===== src/rtl/baud_gen_frac.sv =====
// Fractional baud-rate generator: oversample, mid-bit and bit-end strobes
// from an integer+fraction clock divisor with carry-spread periods.
module baud_gen_frac #(
    parameter int DIV_W        = 16,
    parameter int FRAC_W       = 4,
    parameter int OVERSAMPLE   = 16,
    parameter int DEF_DIV_INT  = 651,
    parameter int DEF_DIV_FRAC = 0
) (
    input  logic              clk,
    input  logic              rst_n,
    input  logic              en,
    input  logic              div_load,
    input  logic [DIV_W-1:0]  div_int,
    input  logic [FRAC_W-1:0] div_frac,
    output logic              os_tick,
    output logic              mid_tick,
    output logic              baud_tick,
    output logic              cfg_err
);

    localparam int OS_W = $clog2(OVERSAMPLE);
    localparam logic [OS_W-1:0] OS_MID  = OS_W'(OVERSAMPLE / 2 - 1);
    localparam logic [OS_W-1:0] OS_LAST = OS_W'(OVERSAMPLE - 1);

    logic [DIV_W-1:0]  act_int;
    logic [FRAC_W-1:0] act_frac;
    logic [DIV_W-1:0]  cnt;
    logic [FRAC_W-1:0] acc;
    logic              cy;
    logic [OS_W-1:0]   os_cnt;

    logic [DIV_W:0]    last;
    logic              period_end;
    logic [FRAC_W:0]   acc_sum;
    logic              bad_div;

    // Period length is act_int + cy, so the last count is that minus one.
    assign last       = {1'b0, act_int} + {{DIV_W{1'b0}}, cy} - 1'b1;
    assign period_end = ({1'b0, cnt} == last);
    assign acc_sum    = {1'b0, acc} + {1'b0, act_frac};
    assign bad_div    = (div_int < DIV_W'(2));

    always_ff @(posedge clk or negedge rst_n) begin
        if (!rst_n) begin
            act_int   <= DIV_W'(DEF_DIV_INT);
            act_frac  <= FRAC_W'(DEF_DIV_FRAC);
            cnt       <= '0;
            acc       <= '0;
            cy        <= 1'b0;
            os_cnt    <= '0;
            os_tick   <= 1'b0;
            mid_tick  <= 1'b0;
            baud_tick <= 1'b0;
            cfg_err   <= 1'b0;
        end else if (div_load) begin
            act_int   <= bad_div ? DIV_W'(2) : div_int;
            act_frac  <= div_frac;
            cfg_err   <= bad_div;
            cnt       <= '0;
            acc       <= '0;
            cy        <= 1'b0;
            os_cnt    <= '0;
            os_tick   <= 1'b0;
            mid_tick  <= 1'b0;
            baud_tick <= 1'b0;
        end else if (!en) begin
            cnt       <= '0;
            acc       <= '0;
            cy        <= 1'b0;
            os_cnt    <= '0;
            os_tick   <= 1'b0;
            mid_tick  <= 1'b0;
            baud_tick <= 1'b0;
        end else begin
            os_tick   <= period_end;
            mid_tick  <= period_end && (os_cnt == OS_MID);
            baud_tick <= period_end && (os_cnt == OS_LAST);
            if (period_end) begin
                cnt         <= '0;
                {cy, acc}   <= acc_sum;
                os_cnt      <= (os_cnt == OS_LAST) ? '0 : os_cnt + OS_W'(1);
            end else begin
                cnt <= cnt + DIV_W'(1);
            end
        end
    end

endmodule


===== config.mk =====
export PLATFORM = ihp-sg13g2
export DESIGN_NAME = baud_gen_frac
export DESIGN_NICKNAME = d
export VERILOG_FILES = /design/src/rtl/baud_gen_frac.sv
export SDC_FILE = /design/constraint.sdc
export NUM_CORES = 1
export LEC_CHECK = 0
export BUFFER_PORTS_ARGS = -buffer_cell sg13g2_buf_4
export CAP_MARGIN = 30
export CELL_PAD_IN_SITES_DETAIL_PLACEMENT = 1
export CELL_PAD_IN_SITES_GLOBAL_PLACEMENT = 1
export CORE_MARGIN = 25
export CORE_UTILIZATION = 44
export DETAILED_ROUTE_END_ITERATION = 10
export PLACE_DENSITY_LB_ADDON = 0.1
export REMOVE_ABC_BUFFERS = 1
export SYNTH_ARGS = -nofsm -noshare
export SYNTH_HDL_FRONTEND = slang
export SYNTH_SLANG_ARGS = --single-unit

===== constraint.sdc =====
create_clock -name clk -period 1.4 [get_ports clk]
set_input_delay 0.07 -clock clk [delete_from_list [all_inputs] [get_ports clk]]
set_output_delay 0.07 -clock clk [all_outputs]
set_load 0.05 [all_outputs]

==> flow_summary.toml, run 1 <==
[power_and_ir_drop]
p_leak_nw = 291
ir_worst_vdd_uv = 5260
p_total_w = 0.00286
p_per_area_mw_per_mm2 = 461

[synth]
yosysWarnings = 1
yosysTopAreaCell = "dfrbpq_1"
synth-seq-cells = 49
netlist_area_mm2 = 0.00504
synth_area_leaders = "dfrbpq_1, mux2_1, xnor2_1, nor2_1, xor2_1"
netlist_instances = 282
ys_types = 36
avgSynthCellArea_um2 = 17.9
seq_area_frac_synth_pct = 47.6
yosysTopAreaCellShare_pct = 47.6

[sta]
finalHoldViolations = 0
slew_viol_final = 0
fmax_ghz = 0.661
finalSetupViolCount = 28
maxSlewHeadroom_pct = 87.9
skew_ps = 4.44
min_period_over_period_pct = 108
drv_fanout = 0
fin_hold_ws_ps = 30.0
worst_slack_ps = -112
setup_tns_ps = -2250
worstMarginPinSlew_ps = 302
fin_crit_ps = 1510
rsz0062_at_grt = "true"

[grt]
grt_pass1_wl_mm = 15.9
track_usage_pct = 5.86
antenna_found_initial = 0
overflow = 0
grt_max_degree = 9
grt_pass1_vias = 2428

[placed_design]
port_buffers = 27
place_hpwl_mm = 7.85
dp.cells = 359
gp_congestion = 0.501

[clock_tree]
clock_latency_ps = 230
clk_pin_slew_ps = 50
cts_buffers = 9
clkSinkCount = 49
tritoncts = "built"
ctsHtreeMaxLevel = 3
root_buffer = "buf_4"
cts_max_path_buffers = 2

[die]
io_pins = 28
initial_core_util_pct = 46.4
core_area_mm2 = 0.0109
die_x_um = 157
n_tap_cell = 0
rows = 27
die_y_um = 157
die-area_mm2 = 0.0247

[cells_and_area]
drive_gt1_share_pct = 18.6
register_area_mm2 = 0.00240
nNetsFinal = 407
syn_to_final_growth_pct = 23.0
final_cells = 388
fin_util_pct = 57.0
nFillCells = 726
diodes = 0
multiInputGateArea_mm2 = 0.00252

[route]
via_per_inst = 5.78
wl_per_cell_um = 25.7
vias = 2242
dr.pass1.iters = 4
route.detailed.drc = 0
drt_iter0_drc = 104
wl_mm = 9.97
postRouteAntennaNets = 0

[worst_setup_path]
path_class = "flop to flop"
critPathCaptureType = "flop"
critPathLaunchType = "flop"
cp.required_ps = 1510
arrival_ps = 1630
critPathMaxFanout = 5

[run]
cap_violations = 0

[status]
failed_checks = "setup timing"
status = "complete, but fails checks"

[hold_path]
hp-class = "input port to flop"
-- layout make-up --
type	instances	area share (%)
multi-input cells	218	40.6
flip-flops and latches	49	38.7
repair buffers	98	17.3
clock buffers	9	2.11
clock inverters	7	0.614
inverters	7	0.614
-- repair_timing --
action,4_1_cts,5_1_grt
hold buffers,6,5
setup buffers,1,1
hold endpoints to repair,6,5
pin swaps,16,0
gates resized for setup,7,2
cloned,0,0
setup endpoints to repair,28,28
-- cells in the mapped netlist, drive strengths merged --
cell    instances
and2           11
nor4            9
nor2b          10
a21oi          13
or4             1
xnor2          17
and3            2
buf             8
and4            2
mux2           28
o21ai           9
a21o            2
nand2          15
dfrbpq         49
a221oi          1
nor2           38
nand3b          6
a22oi           2
nand3          11
nand2b          8
xor2           11
or2             1
inv             7
nor3            8
nand4           9
or3             4
-- where the power goes --
part           switching [W]  internal (W)
registers          0.0000362       0.00194
clock network       0.000318      0.000252
logic               0.000149      0.000166
-- critical path, cell delays in order, from the launching register on --
cell and delay (ps):
dfrbpq_1 190, nand3b_1 130, buf_4 110, nor3_2 120, nand4_1 210, mux2_1 200, a21oi_2 80, buf_1 80
nand2_2 110, mux2_1 170
-- final timing paths --
kind	startpoint	end	slack [ps]	cells after the start
setup reg to reg	cy	os_cnt[0]	-110	9
setup / recovery	cy	os_cnt[0]	-110	9
min in group asynchronous	rst_n	cnt[15]	40	1
hold reg to reg	os_cnt[3]	mid_tick	310	1
hold / removal	div_int[14]	act_int[14]	30	2
max in group asynchronous	rst_n	act_int[3]	940	3
-- placed cells by master, fill, tap and decap left out, types with 11 or more instances in the layout --
cell type      count
inv_1             14
nand3_1           11
nor2_2            12
dlygate4sd3_1     11
dfrbpq_1          49
buf_4             40
a21oi_1           12
xnor2_1           17
mux2_1            27
nand2_1           13
buf_1             50
nor2_1            26
and2_1            11
xor2_1            11
-- per-stage QoR --
| stage | worst slack [ps] | area [µm²] |
|---|---|---|
| after floorplan | -217 | 4920 |
| after global placement | -122 | 5780 |
| after detailed placement | -171 | 5780 |
| after CTS | -99.1 | 6100 |
| after global routing | -221 | 6200 |
| final | -112 | 6200 |
-- sequential cells by signal, indices dropped and copies added, names as in the netlist --
| register | count |
|---|---|
| cnt | 16 |
| cfg_err | 1 |
| act_frac | 4 |
| baud_tick | 1 |
| os_cnt | 4 |
| acc | 4 |
| os_tick | 1 |
| mid_tick | 1 |
| act_int | 16 |
| cy | 1 |
-- cell families after synthesis --
| family | Yosys count | synth area share (%) |
|---|---|---|
| buf+inv | 15 | 3.27 |
| flops | 49 | 47.6 |
| xor+xnor | 28 | 8.06 |
| simple gates | 135 | 25.7 |
| mux | 28 | 10.1 |
| compound gates | 27 | 5.29 |
-- metal layers --
| layer | global-route usage [%] | wire (µm) | up-vias |
|---|---|---|---|
| Metal3 | 8.86 | 4220 | 14 |
| Metal5 | 0 | 0 | - |
| Metal4 | 0 | 58 | 0 |
| Metal2 | 15.3 | 5700 | 992 |
| Metal1 | - | - | 1236 |
No activity file was read; power rests on OpenSTA's default activity.
==> run 2, diff against run 1 <==
CORE_ASPECT_RATIO = 1.4   (was default)
SLEW_MARGIN = 20   (was default)
==> run 2 against run 1 <==
The flow still finishes with violations (setup timing). Combinational power up 9.5%. Final cell count up 7.5%. Global-route usage up 0.29 points. Non-clock buffer count up 29. First-iteration DRC count up 14%. Largest cell class unchanged. Largest power group unchanged. Critical path depth down 1. Critical endpoint is now acc[0]. Clock power up 3%. Hold slack better by 2.3 ps. Critical path type unchanged. Sequential cell count unchanged.
==> flow_summary.toml, run 2 (same netlist as run 1, synthesis figures left out) <==
[placed_design]
gp_congestion = 0.490
place_hpwl_mm = 8.30
placed_cell_area_mm2 = 0.00584
port_buffers = 27

[cells_and_area]
drive_gt1_share_pct = 19.2
final_area_mm2 = 0.00650
diodes = 0
top_regs = "act_int x16, cnt x16"
syn_to_final_growth_pct = 29.0
final_common_cell = "buf_1"
final_cell_mix = "buf_1, dfrbpq_1, buf_4, mux2_1, nor2_1"
nNetsFinal = 436

[grt]
track_usage_pct = 6.15
antenna_found_initial = 0
overflow = 0
grt_pass1_wl_mm = 16.8
grt_max_degree = 9
grt_pass1_vias = 2552

[clock_tree]
cts_buffers = 9
tritoncts = "built"
clkSinkCount = 49
cts_max_path_buffers = 2
ctsHtreeMaxLevel = 3
clock_latency_ps = 240
clk_pin_slew_ps = 50
root_buffer = "buf_4"

[route]
wl_mm = 10.7
route.detailed.drc = 0
wl_per_cell_um = 25.6
via_per_inst = 5.73
drt_iter0_drc = 119
dr.pass1.iters = 4
postRouteAntennaNets = 0
vias = 2389

[worst_setup_path]
arrival_ps = 1670
critPathMaxFanout = 5
critPathCaptureType = "flop"
startpoint = "cy"
r2r_start = "cy"
cp.required_ps = 1520
path_class = "flop to flop"
r2r-end = "acc[0]"
rr_worst_depth = 8
ff2ff_setup_slack_ps = -150
critPathLaunchType = "flop"

[sta]
min_period_over_period_pct = 111
finalSetupViolCount = 28
fmax_ghz = 0.646
setup_tns_ps = -3500
skew_ps = 7.83
fin_hold_ws_ps = 32.3
fin_crit_ps = 1550
maxSlewHeadroom_pct = 86.6
rsz0062_at_grt = "true"
worstMarginPinSlew_ps = 336
finalHoldViolations = 0
drv_fanout = 0
slew_viol_final = 0
worst_slack_ps = -148

[power_and_ir_drop]
ir_worst_vdd_uv = 4440
p_leak_nw = 290
p_per_area_mw_per_mm2 = 447

[die]
io_pins = 28
n_tap_cell = 0
die_x_um = 140
core_area_mm2 = 0.0112
initial_core_util_pct = 45.0
die_y_um = 177
rows = 33
die-area_mm2 = 0.0248

[status]
status = "complete, but fails checks"
failed_checks = "setup timing"

[hold_path]
min_from = "div_int[8]"
min_delay_path_depth = 2
min_to = "act_int[8]"
hp-class = "input port to flop"

[run]
cap_violations = 0
==> run 2: changes by cell type in the layout (fill, tap and decap cells not counted), sizes merged <==
cell	change
dlygate4sd3	+7
buf	+22
==> run 2: worst max-delay path, cell delays in order, from the launching register on <==
cell	delay (ps)
dfrbpq_1	190
nand3b_1	150
nor3_2	180
nand3_1	130
mux2_1	180
and4_2	220
buf_2	110
nand4_1	130
mux2_1	160
==> run 2: timing repair <==
item | 4_1_cts | 5_1_grt
setup buffers | 10 | 1
hold endpoints to repair | 7 | 11
resized for setup | 17 | 6
hold buffers | 7 | 11
pin swaps | 24 | 9
setup endpoints to repair | 28 | 28
==> run 2: power breakdown <==
part	switching, W	internal [W]	total [W]
sequential	0.0000358	0.00193	0.00197
clock	0.000336	0.000252	0.000588
combinational	0.000159	0.000185	0.000345
==> run 2: worst max-delay path by stage <==
stage / endpoint / slack, ps / cells past startpoint
5_1_grt: baud_tick / -270 / 8
4_1_cts: mid_tick / -140 / 8
6_report: acc[0] / -150 / 8
2_1_floorplan: cnt[15] / -220 / 7
3_3_place_gp: baud_tick / -180 / 8
3_5_place_dp: acc[1] / -220 / 8
==> run 2: metal layers <==
layer / wire, µm / GRT usage, % / share of wire [%] / vias up
Metal5: 0 / 0 / 0 / -
Metal2: 6680 / 18.1 / 63 / 1082
Metal1: - / - / - / 1292
Metal3: 3860 / 7.77 / 36 / 15
Metal4: 132 / 0 / 1.2 / 0
==> run 2: cell type report <==
type / count / area, µm²
Fill cell: 758 / 4690
Multi-Input combinational cell: 218 / 2550
Sequential cell: 49 / 2400
Timing Repair Buffer: 127 / 1340
Clock buffer: 9 / 131
Clock inverter: 7 / 38.1
Inverter: 7 / 38.1
==> run 2: through the flow <==
step | total power, W | std cells | worst slack, ps | util (%)
6_report | 0.00290 | 417 | -148 | 58.1
5_1_grt | 0.00302 | 417 | -269 | 58.1
4_1_cts | 0.00291 | 405 | -140 | 56.1
3_5_place_dp | 0.00230 | 372 | -221 | 52.2
3_3_place_gp | 0.00229 | 372 | -177 | 52.2
2_1_floorplan | 0.00214 | 274 | -217 | -
